==> config.mk <==
export PLATFORM = asap7
export DESIGN_NAME = packet_receive
export DESIGN_NICKNAME = d
export VERILOG_FILES = /design/src/rtl/packet_pkg.sv /design/src/rtl/crc3_serial.sv /design/src/rtl/packet_receive.sv
export SDC_FILE = /design/constraint.sdc
export NUM_CORES = 1
export LEC_CHECK = 0
export BUFFER_PORTS_ARGS = -buffer_cell BUFx2_ASAP7_75t_R
export CAP_MARGIN = 0
export CELL_PAD_IN_SITES_DETAIL_PLACEMENT = 0
export CELL_PAD_IN_SITES_GLOBAL_PLACEMENT = 2
export CORE_UTILIZATION = 42
export CORNER = BC
export DETAILED_ROUTE_END_ITERATION = 10
export GPL_TIMING_DRIVEN = 0
export HOLD_SLACK_MARGIN = 3.0
export PLACE_DENSITY = 0.95
export SLEW_MARGIN = 10
export SYNTH_ARGS = -nofsm -noshare
export SYNTH_HDL_FRONTEND = slang
export SYNTH_SLANG_ARGS = --single-unit
==> constraint.sdc <==
# times in ps, capacitances in fF
create_clock -name clk -period 471 [get_ports clk]
set_input_delay 94.2 -clock clk [delete_from_list [all_inputs] [get_ports clk]]
set_output_delay 94.2 -clock clk [all_outputs]
set_load 10 [all_outputs]
==> src/rtl/packet_pkg.sv <==
// Shared frame layout, CRC generator and receiver state encoding for the
// packet transmitter, builder and receiver.
package packet_pkg;

  localparam int FRAME_LEN = 79;

  // Frame bit positions, counted with the start bit at FRAME_LEN-1.
  localparam int SRC_HI  = 77;
  localparam int SRC_LO  = 74;
  localparam int DST_HI  = 73;
  localparam int DST_LO  = 70;
  localparam int SIZE_HI = 69;
  localparam int SIZE_LO = 68;
  localparam int DATA_HI = 67;
  localparam int DATA_LO = 4;
  localparam int CRC_HI  = 3;
  localparam int CRC_LO  = 1;
  localparam int STOP    = 0;

  // Codeword covered by the CRC: data plus check bits.
  localparam int CW_HI = DATA_HI;
  localparam int CW_LO = CRC_LO;

  localparam logic [3:0] CRC_POLY = 4'b1001;

  typedef enum logic [1:0] {
    IDLE,
    RECV,
    RESYNC
  } state_t;

endpackage

==> src/rtl/crc3_serial.sv <==
// Bit-serial divider producing the 3-bit remainder of the bits fed so far,
// MSB first, modulo a degree-3 generator polynomial.
module crc3_serial #(
  parameter logic [3:0] POLY = 4'b1001
) (
  input  logic       clk,
  input  logic       rst_n,
  input  logic       clr,
  input  logic       en,
  input  logic       bit_in,
  output logic [2:0] rem
);

  // NOTE: sequential state is assigned with <= only, so every register
  // samples the pre-edge values regardless of block ordering.
  always_ff @(posedge clk) begin
    if (!rst_n) begin
      rem <= '0;
    end else if (clr) begin
      rem <= '0;
    end else if (en) begin
      rem <= {rem[1:0], bit_in} ^ (rem[2] ? POLY[2:0] : 3'b000);
    end
  end

endmodule

==> src/rtl/packet_receive.sv <==
// Serial packet receiver: frames MSB first on an idle-high line, checks the
// stop bit and CRC, and presents the decoded fields with a one-cycle strobe.
module packet_receive #(
  parameter int         FRAME_LEN = 79,
  parameter logic [3:0] CRC_POLY  = 4'b1001
) (
  input  logic        clk,
  input  logic        rst_n,
  input  logic        serial_in,
  input  logic [3:0]  my_address,
  output logic        pkt_valid,
  output logic [3:0]  src_addr,
  output logic [3:0]  dst_addr,
  output logic [1:0]  data_size,
  output logic [63:0] data_out,
  output logic        crc_ok,
  output logic        is_ack,
  output logic        is_nack,
  output logic        frame_err,
  output logic        busy
);

  import packet_pkg::*;

  localparam int CNT_W = $clog2(FRAME_LEN);

  state_t             state, state_next;
  logic [CNT_W-1:0]   bit_cnt;
  // Holds frame bits 77..1 only: frame_q[i-1] is frame bit i at the stop edge.
  logic [FRAME_LEN-3:0] frame_q;
  logic [2:0]         crc_rem;
  logic               start, shift, stop_good, stop_bad, crc_en;

  always_comb begin
    // NOTE: every combinational output gets a default before the case, so
    // no path leaves a value unassigned and no latch is inferred.
    state_next = state;
    start      = 1'b0;
    shift      = 1'b0;
    stop_good  = 1'b0;
    stop_bad   = 1'b0;
    case (state)
      IDLE: begin
        if (!serial_in) begin
          state_next = RECV;
          start      = 1'b1;
        end
      end
      RECV: begin
        if (bit_cnt != '0) begin
          shift = 1'b1;
        end else if (serial_in) begin
          state_next = IDLE;
          stop_good  = 1'b1;
        end else begin
          state_next = RESYNC;
          stop_bad   = 1'b1;
        end
      end
      RESYNC: begin
        if (serial_in) state_next = IDLE;
      end
      default: state_next = IDLE;
    endcase
  end

  always_ff @(posedge clk) begin
    if (!rst_n) state <= IDLE;
    else        state <= state_next;
  end

  always_ff @(posedge clk) begin
    if (!rst_n) begin
      bit_cnt <= '0;
      frame_q <= '1;
    end else if (start) begin
      bit_cnt <= CNT_W'(FRAME_LEN - 2);
    end else if (shift) begin
      bit_cnt <= bit_cnt - 1'b1;
      frame_q <= {frame_q[FRAME_LEN-4:0], serial_in};
    end
  end

  assign crc_en = shift && (bit_cnt <= CNT_W'(CW_HI)) && (bit_cnt >= CNT_W'(CW_LO));

  crc3_serial #(
    .POLY (CRC_POLY)
  ) u_crc (
    .clk    (clk),
    .rst_n  (rst_n),
    .clr    (start),
    .en     (crc_en),
    .bit_in (serial_in),
    .rem    (crc_rem)
  );

  // Fields latch on any well-framed packet; only the strobe depends on address.
  always_ff @(posedge clk) begin
    if (!rst_n) begin
      pkt_valid <= 1'b0;
      frame_err <= 1'b0;
      src_addr  <= '0;
      dst_addr  <= '0;
      data_size <= '0;
      data_out  <= '0;
      crc_ok    <= 1'b0;
      is_ack    <= 1'b0;
      is_nack   <= 1'b0;
    end else begin
      pkt_valid <= 1'b0;
      frame_err <= stop_bad;
      if (stop_good) begin
        src_addr  <= frame_q[SRC_HI-1:SRC_LO-1];
        dst_addr  <= frame_q[DST_HI-1:DST_LO-1];
        data_size <= frame_q[SIZE_HI-1:SIZE_LO-1];
        data_out  <= frame_q[DATA_HI-1:DATA_LO-1];
        crc_ok    <= (crc_rem == 3'b000);
        is_ack    <= &frame_q[CW_HI-1:CW_LO-1];
        is_nack   <= ~|frame_q[CW_HI-1:CW_LO-1];
        pkt_valid <= (frame_q[DST_HI-1:DST_LO-1] == my_address);
      end
    end
  end

  assign busy = (state == RECV) || (state == RESYNC);

endmodule

==> qor.yml, run 1 <==
status: "complete, no violations"
grt_pass1_wl_um: 3137
drv_slew: 0
drt_iter0_markers: 210
ios: 87
r2r_end: "frame_q[71]"
wire_per_inst_um: 1.928
fillers: 1215
crit_chain: "BUFx2 > XOR2x2 > BUFx2"
yosysMostFrequentCell: "DFFHQNx1"
fin_crit_ps: 271.0
synth_nets: 789
avgViaCountPerCell: 6.688
worstHoldStart: "frame_q[76]"
p_per_area_nw_per_um2: 11050
critPathMaxFanout: 8
synth_area_um2: 103.2
globalplace.congestion: 0.5354
seqCellArea_um2: 48.99
via_count: 6775
grt_max_degree: 17
grt_overflow_total: 0
reg2regPathDepth: 6
start_util: 0.4296
synth_async_sr_flop_share: 0
min_path_cells: 2
skew_ps: 5.719
drtAntennaViolNets: 0
critPathCaptureType: "output pin"
min_to: "frame_q[76]"
rsz0062_at_grt: "no"
peakVddDrop_mv: 3.159
p_leak_uw: 0.08463
cts_resized: 0
fp.coreArea_um2: 240.2
postCtsSetupRepairBufs: 0
drtPass1Iterations: 4
hold-worst-slack_ps: 47.41
setup_viol: 0
die-area_um2: 312.3
regToRegSetupSlack_ps: 236
yosys.area.top_type: "DFFHQNx1"
worstReg2RegStart: "bit_cnt[2]"
synthFlopType: "DFFHQNx1"
path_depth: 3
slew_headroom: 0.6669
path_buf_inv: 2
numCtsBuffers: 17
multi_input_area_um2: 46.25
clk_latency_ps: 65
syn_avg_cell_area_um2: 0.1319
hold_class: "reg2reg"
io_buffers: 85
slowest_delay_ps: 36
antenna_cells: 0
m4WireLength_um: 116
synth_top_cell_area_share: 0.4748
cpMostUsedCell: "BUFx2"
cp.arrival_ps: 177
htree_levels: 4
finalCritPeriodShare: 0.5754
clk_pin_slew_ps: 15
drive_above_1_share: 0.3871
path_delay_family: "buffers and inverters"
yosys_warnings: 1
start_kind: "register"
final_nets: 893
worst_slew_pin_slew_ps: 106.6
critPathRequiredTime_ps: 377
route.detailed.drc: 0
cts_hold_buffers: 0
worstSetupPathType: "reg2out"
seq_area_frac_synth: 0.4748
cts_tree: "built"
rows: 57
slowest_stage: "DFFHQNx1"
area_growth_pct: 15.44
grt_use_total: 0.07659
clockRootBuffer: "BUFx4"
finalSetupTns_ps: 0
cap_violations: 0
die_w_um: 17.67
grt_pass1_vias: 6206
cts_sinks: 168
dpl.hpwl_um: 1404
clock_path_buffers: 2
m3_length_um: 901
synth_commonest_cells: "DFFHQNx1 (168), NAND2x1 (158), INVx1 (86)"
clock.fmax_mhz: 3690
synth-seq-cells: 168
die_h_um: 17.67
synthCells: 782
final-hold-violation-count: 0
synth_cell_types: 26
wl_um: 1953
synth_area_leaders: "DFFHQNx1 (47%), NAND2x1 (13%), OA211x2 (8.7%), AND2x2 (6.9%), AO21x1 (6.6%)"
wl_m2_um: 877
routing by layer:
layer  global-route usage  share of wire  vias to the layer above
M1                      -              -                     2795
M2                 0.1916           0.45                     3639
M3                 0.1384           0.46                      265
M4                0.02141          0.059                       76
M5                0.02594          0.029                        0
M6                      0              0                        0
M7                      0              0                        -
worst register-to-register path: cells and delay by family (launching register included):
kind / cells / stage delay, ps
AOI/OAI and AO/OA: 2 / 70
and+or+nand+nor: 3 / 62
DFF: 1 / 50
buffers and inverters: 1 / 39
registers in the layout (all words and copies together) (netlist names):
name       cells
bit_cnt        7
frame_err      1
pkt_valid      1
u_crc.rem      3
dst_addr       4
frame_q       77
data_out      64
src_addr       4
crc_ok         1
data_size      2
state          2
is_nack        1
is_ack         1
how the worst max path moves through the flow:
stage	startpoint	to
final	state[1]	busy
after CTS	state[1]	busy
after global routing	state[1]	busy
after floorplan	bit_cnt[2]	data_out[61]
after global placement	bit_cnt[2]	frame_q[12]
after detailed placement	bit_cnt[2]	frame_q[12]
metrics by stage:
step | utilization | std cells | setup slack [ps] | power (uW) | area (um2)
detailed placement | 0.4693 | 981 | 239.5 | 758.2 | 112.7
global placement | 0.4693 | 981 | 240.7 | 758.1 | 112.7
CTS | 0.4960 | 1013 | 199.5 | 1323 | 119.1
finish | 0.4960 | 1013 | 200.0 | 1317 | 119.1
global route | 0.4960 | 1013 | 194.8 | 1345 | 119.1
floorplan | - | 782 | 264.6 | 728.6 | 103.2
cell families (layout without fill, tap and decap cells):
logic type             count (synthesis)  count (layout)  synth area share
AO/OA/AOI/OAI                        167             167            0.1662
XOR/XNOR                              10              10           0.01554
flip-flops                           168             168            0.4748
AND/OR/NAND/NOR                      300             300            0.2665
buffers and inverters                137             254           0.07701
power by group:
part,internal (uW),switching [uW]
clock network,366,212
logic,54.9,112
registers,564,8.21
area by class of cell:
class                           count  area share
Buffer                             51     0.03513
Clock buffer                       28     0.05067
Clock inverter                      4    0.003182
Inverter                           86     0.03158
Multi-Input combinational cell    477      0.3882
Sequential cell                   168      0.4113
Tap cell                          114     0.02791
Timing Repair Buffer               85     0.05202
layout by cell type, fill, tap and decap left out, types with 2 or more instances in the layout:
cell type,n
DFFHQNx1,168
NAND2x1,158
BUFx2,121
INVx1,86
AND2x2,81
AO21x1,78
OA211x2,77
AND4x1,17
BUFx10,16
BUFx3,14
OR4x1,12
AND5x1,9
AND3x1,8
OA21x2,8
OR5x1,8
XOR2x2,6
XNOR2x2,4
BUFx12,4
AOI21x1,3
INVx5,3
BUFx4f,3
BUFx24,3
OR2x2,2
No activity file was read; power rests on OpenSTA's default activity.
==> inputs of run 2 (changes only) <==
- CORE_UTILIZATION: 42 -> 35
- PLACE_DENSITY: 0.95 -> 0.87
- clock period: 471 -> 220 ps (I/O delays scaled with it)
==> qor.yml, run 2 (same netlist as run 1, synthesis figures left out) <==
htree_levels: 4  # unchanged
io_buffers: 85  # unchanged
clk_latency_ps: 63  # -2 ps
most-common-layout-cells: "DFFHQNx1 (167), NAND2x1 (158), BUFx2 (115), INVx1 (85), AND2x2 (81)"
area_growth_pct: 15.66
skew_ps: 4.323  # -1.397 ps
cp.arrival_ps: 267  # +90 ps
hold_class: "in2reg"
die_h_um: 19.17  # +8.5%
rsz0062_at_grt: "no"
critPathCaptureType: "register"
cts_sinks: 168  # unchanged
m4WireLength_um: 117  # +0.86%
grt_use_total: 0.06771  # -0.008881
cts_tree: "built"
numCtsBuffers: 17  # unchanged
clock.fmax_mhz: 4675
grt_pass1_wl_um: 3168  # +0.99%
worstReg2RegStart: "bit_cnt[3]"
route.detailed.drc: 0  # unchanged
wl_um: 2040  # +4.5%
rows: 63  # +11%
grt_overflow_total: 0  # unchanged
fp.coreArea_um2: 291.2  # +21%
slowest_stage: "DFFHQNx1"
final_common_cell: "DFFHQNx1"
wire_per_inst_um: 1.979  # +2.6%
drive_above_1_share: 0.3945  # +0.007378
clockRootBuffer: "BUFx4"
die_w_um: 19.17  # +8.5%
fin_crit_ps: 213.9
status: "complete, no violations"
top_register: "frame_q"
slowest_delay_ps: 41  # +5 ps
cts_hold_buffers: 0  # unchanged
ios: 87  # unchanged
drtAntennaViolNets: 0  # unchanged
top_regs: "frame_q (77), data_out (64), bit_cnt (7)"
critPathLaunch: "bit_cnt[3]"
grt_max_degree: 17  # unchanged
avgViaCountPerCell: 6.608  # -1.2%
critPathRequiredTime_ps: 273  # -104 ps
fin_util: 0.4098  # -0.08612
drt_iter0_markers: 148  # -30%
die-area_um2: 367.5  # +18%
final_nets: 900  # +0.78%
globalplace.congestion: 0.5324  # -0.56%
worst_slew_pin_slew_ps: 47.25  # -59.33 ps
worstSetupPathType: "reg2reg"
clk_pin_slew_ps: 13  # about the same
drv_slew: 0  # unchanged
finalCritPeriodShare: 0.9723
drtPass1Iterations: 3  # -1
final-hold-violation-count: 0  # unchanged
slew_headroom: 0.8523  # +0.1854
grt_pass1_vias: 6324  # +1.9%
largest_reg_flops: 77  # unchanged
setup_viol: 0  # unchanged
crit_chain: "AND5x2 > AND4x2 > AND2x4 > BUFx6f > BUFx3 > OA211x2"
antenna_cells: 0  # unchanged
clock_path_buffers: 2  # unchanged
start_kind: "register"
critPathMaxFanout: 10  # +2
wl_m2_um: 907  # +3.4%
path_delay_family: "simple AND/OR/NAND/NOR gates"
peakVddDrop_mv: 6.075  # +92%
path_buf_inv: 2  # unchanged
worstHoldStart: "serial_in"
p_leak_uw: 0.08470  # about the same
cap_violations: 0  # unchanged
m3_length_um: 950  # +5.4%
p_per_area_nw_per_um2: 22490  # +100%
start_util: 0.3544  # -0.07525
fillers: 1489  # +23%
dpl.hpwl_um: 1459  # +3.9%
hold-worst-slack_ps: 6.888  # -40.52 ps
via_count: 6813  # +0.56%
-- run 2: worst paths after layout --
| path | to | slack, ps | depth (start not counted) |
|---|---|---|---|
| max | data_out[2] | 6 | 6 |
| min | state[1] | 7 | 3 |
| max reg2reg | data_out[2] | 6 | 6 |
| min reg2reg | is_ack | 45 | 2 |
-- run 2: per-layer routing --
layer / share of wire / track usage / vias up
M7: 0 / 0 / -
M6: 0 / 0 / 0
M5: 0.031 / 0.02006 / 0
M4: 0.057 / 0.02153 / 78
M3: 0.47 / 0.1306 / 234
M2: 0.44 / 0.1594 / 3693
M1: - / - / 2808
-- run 2: cell type report --
cell class                      count  area [um2]  area share
Buffer                             51       4.287     0.03592
Clock inverter                      3      0.2624    0.002199
Inverter                           86       3.776     0.03164
Tap cell                          126       3.674     0.03079
Sequential cell                   168       49.00      0.4106
Multi-Input combinational cell    477       46.26      0.3877
Clock buffer                       28       5.190     0.04349
Timing Repair Buffer               92       6.882     0.05767
-- run 2: stage by stage --
| stage | TNS [ps] | total power [uW] | instance area [um2] | std cells | worst slack, ps |
|---|---|---|---|---|---|
| final | 0 | 2684 | 119.3 | 1031 | 6.084 |
| after global routing | 0 | 2737 | 119.3 | 1031 | 0.3525 |
| after CTS | 0 | 2694 | 119.1 | 1030 | 0.2160 |
| after detailed placement | -1305 | 1625 | 113.1 | 993 | -10.82 |
| after global placement | -1223 | 1624 | 113.1 | 993 | -10.08 |
| after floorplan | 0 | 1560 | 103.2 | 782 | 13.61 |
-- run 2: timing repair --
item                                    in CTS  in global routing
pin swaps                                    1                  1
setup buffers                                6                  1
gates resized for setup                      3                  8
endpoints found under the setup margin     149                 71
-- run 2: power breakdown --
part / total [uW] / switching, uW / internal, uW
Combinational: 371 / 245 / 126
Sequential: 1220 / 15.2 / 1210
Clock: 1090 / 438 / 650
Total: 2680 / 699 / 1980
-- run 2: worst register-to-register path: cells and delay by family, from the launching register on --
family | cells | stage delay (ps)
AND/OR/NAND/NOR | 3 | 90
buffers and inverters | 2 | 49
flip-flops | 1 | 41
AO/OA/AOI/OAI | 1 | 24
==> inputs of run 3 (changes only) <==
- GPL_TIMING_DRIVEN: 0 -> unset
==> qor.yml, run 3 (same netlist as run 1, synthesis figures left out) <==
grt_overflow_total: 0  # unchanged
fp.coreArea_um2: 291.2  # unchanged
final-hold-violation-count: 0  # unchanged
clock_path_buffers: 2  # unchanged
rows: 63  # unchanged
top_register: "frame_q"
area_growth_pct: 16.59
grt_use_total: 0.06344  # -0.004267
final_nets: 888  # -1.3%
cts_hold_buffers: 0  # unchanged
cts_tree: "built"
clock.fmax_mhz: 4676  # about the same
setup_viol: 0  # unchanged
most-common-layout-cells: "DFFHQNx1 (168), NAND2x1 (158), INVx1 (86), BUFx2 (86), AND2x2 (81)"
critPathMaxFanout: 22  # +12
grt_pass1_vias: 6080  # -3.9%
antenna_cells: 0  # unchanged
critPathRequiredTime_ps: 269  # -5 ps
cp-endpoint: "frame_q[6]"
drive_above_1_share: 0.3848  # -0.009688
drt_iter0_markers: 188  # +27%
top_regs: "frame_q (77), data_out (64), bit_cnt (7)"
switching_share: 0.2644  # +0.003979
drtPass1Iterations: 4  # +1
wl_um: 1912  # -6.3%
htree_levels: 4  # unchanged
worstReg2RegStart: "bit_cnt[3]"
p_per_area_nw_per_um2: 23110  # +2.8%
globalplace.congestion: 0.5445  # +2.3%
m4WireLength_um: 113  # -3.4%
drv_slew: 0  # unchanged
final_common_cell: "DFFHQNx1"
fin_cells: 1020  # -1.1%
avgViaCountPerCell: 6.534  # -1.1%
die_w_um: 19.17  # unchanged
drtAntennaViolNets: 0  # unchanged
route.detailed.drc: 0  # unchanged
r2r_end: "frame_q[6]"
critPathCaptureType: "register"
power_frac_clock: 0.427  # +0.022
grt_max_degree: 49  # +32
p_switching_uw: 735.1  # +5.2%
die_h_um: 19.17  # unchanged
dp_cells: 985  # -0.81%
numCtsBuffers: 17  # unchanged
wire_per_inst_um: 1.875  # -5.3%
io_buffers: 86  # +1.2%
cp.arrival_ps: 262  # -5 ps
start_util: 0.3544  # unchanged
wl_m2_um: 852  # -6.1%
fin_crit_ps: 213.8  # -0.07963 ps
skew_ps: 5.203  # +0.8810 ps
p_int_uw: 2045  # +3.0%
hold_class: "in2reg"
ios: 87  # unchanged
comb_power_share: 0.133  # -0.005
worst_slew_pin_slew_ps: 102.8  # +55.58 ps
slew_headroom: 0.6786  # -0.1737
p_leak_uw: 0.08638  # +2.0%
grt_pass1_wl_um: 3005  # -5.1%
peakVddDrop_mv: 6.318  # +4.0%
clk_latency_ps: 64  # about the same
start_kind: "register"
clk_pin_slew_ps: 14  # about the same
cap_violations: 0  # unchanged
die-area_um2: 367.5  # unchanged
clockRootBuffer: "BUFx4"
regToRegSetupSlack_ps: 6  # about the same
dpl.hpwl_um: 1314  # -10%
status: "complete, no violations"
via_count: 6665  # -2.2%
cts_sinks: 168  # unchanged
m3_length_um: 878  # -7.6%
critPathLaunch: "bit_cnt[3]"
power_uw: 2780  # +3.6%
pwr-share-seq: 0.439  # -0.017
finalCritPeriodShare: 0.9720  # about the same
largest_reg_flops: 77  # unchanged
worstSetupPathType: "reg2reg"
reg2regPathDepth: 8  # +2
## run 3: cell types whose count changed in the layout (fill, tap and decap cells not counted), sizes merged
cell,previous run,this run
BUF,171,154
CKINVDC,0,1
INV,89,94
## run 3: final cells by class
class | count | area (um2)
inverters | 86 | 3.762
fillers | 1409 | 170.9
clock inverters | 9 | 1.050
multi-input cells | 477 | 46.38
repair buffers | 131 | 11.18
well taps | 126 | 3.674
flip-flops and latches | 168 | 48.99
clock buffers | 23 | 5.263
## run 3: through the flow
stage	setup TNS (ps)	worst slack [ps]	util	instance area (um2)	hold slack, ps
final	0	6.163	0.4131	120.3	9.485
after global routing	-0.5126	-0.5126	0.4131	120.3	6.339
after CTS	0	0.3156	0.4113	119.8	8.480
after detailed placement	0	7.778	0.3897	113.5	44.46
after global placement	0	10.17	0.3897	113.5	43.62
after floorplan	0	13.61	-	103.2	42.34
## run 3: worst max-delay path, cell delays in order, from the launching register on
cell and delay, ps:
DFFHQNx1 42, AND5x2 32, BUFx3 14, AOI211x1 21, BUFx6f 21, BUFx4f 23
AND2x2 19, AO21x1 17, NAND2x1 8
## run 3: metal layers
layer,vias to the layer above,part of all wire,track usage
M3,228,0.46,0.1179
M7,-,0,0
M1,2784,-,-
M2,3581,0.45,0.1503
M6,0,0,0
M5,0,0.036,0.02218
M4,72,0.059,0.02153
## run 3: power by group through the flow
| stage | Combinational (uW) | Clock, uW | Sequential (uW) |
|---|---|---|---|
| 2_1_floorplan | 297 | 0 | 1260 |
| 3_3_place_gp | 363 | 0 | 1260 |
| 3_5_place_dp | 363 | 0 | 1260 |
| 4_1_cts | 364 | 1200 | 1220 |
| 5_1_grt | 387 | 1230 | 1220 |
| 6_report | 371 | 1190 | 1220 |
## run 3: timing repair
action / 4_1_cts / 5_1_grt
resized for setup: 0 / 7
setup buffers: 0 / 1
endpoints found under the setup margin: 0 / 7
## run 3: worst min path at each step
stage                     depth (start not counted)  slack (ps)       end  startpoint
after global placement                            2          44    is_ack      is_ack
after CTS                                         3           8  state[1]   serial_in
final                                             3           9  state[1]   serial_in
after floorplan                                   2          42    is_ack      is_ack
after detailed placement                          2          44    is_ack      is_ack
after global routing                              3           6  state[1]   serial_in
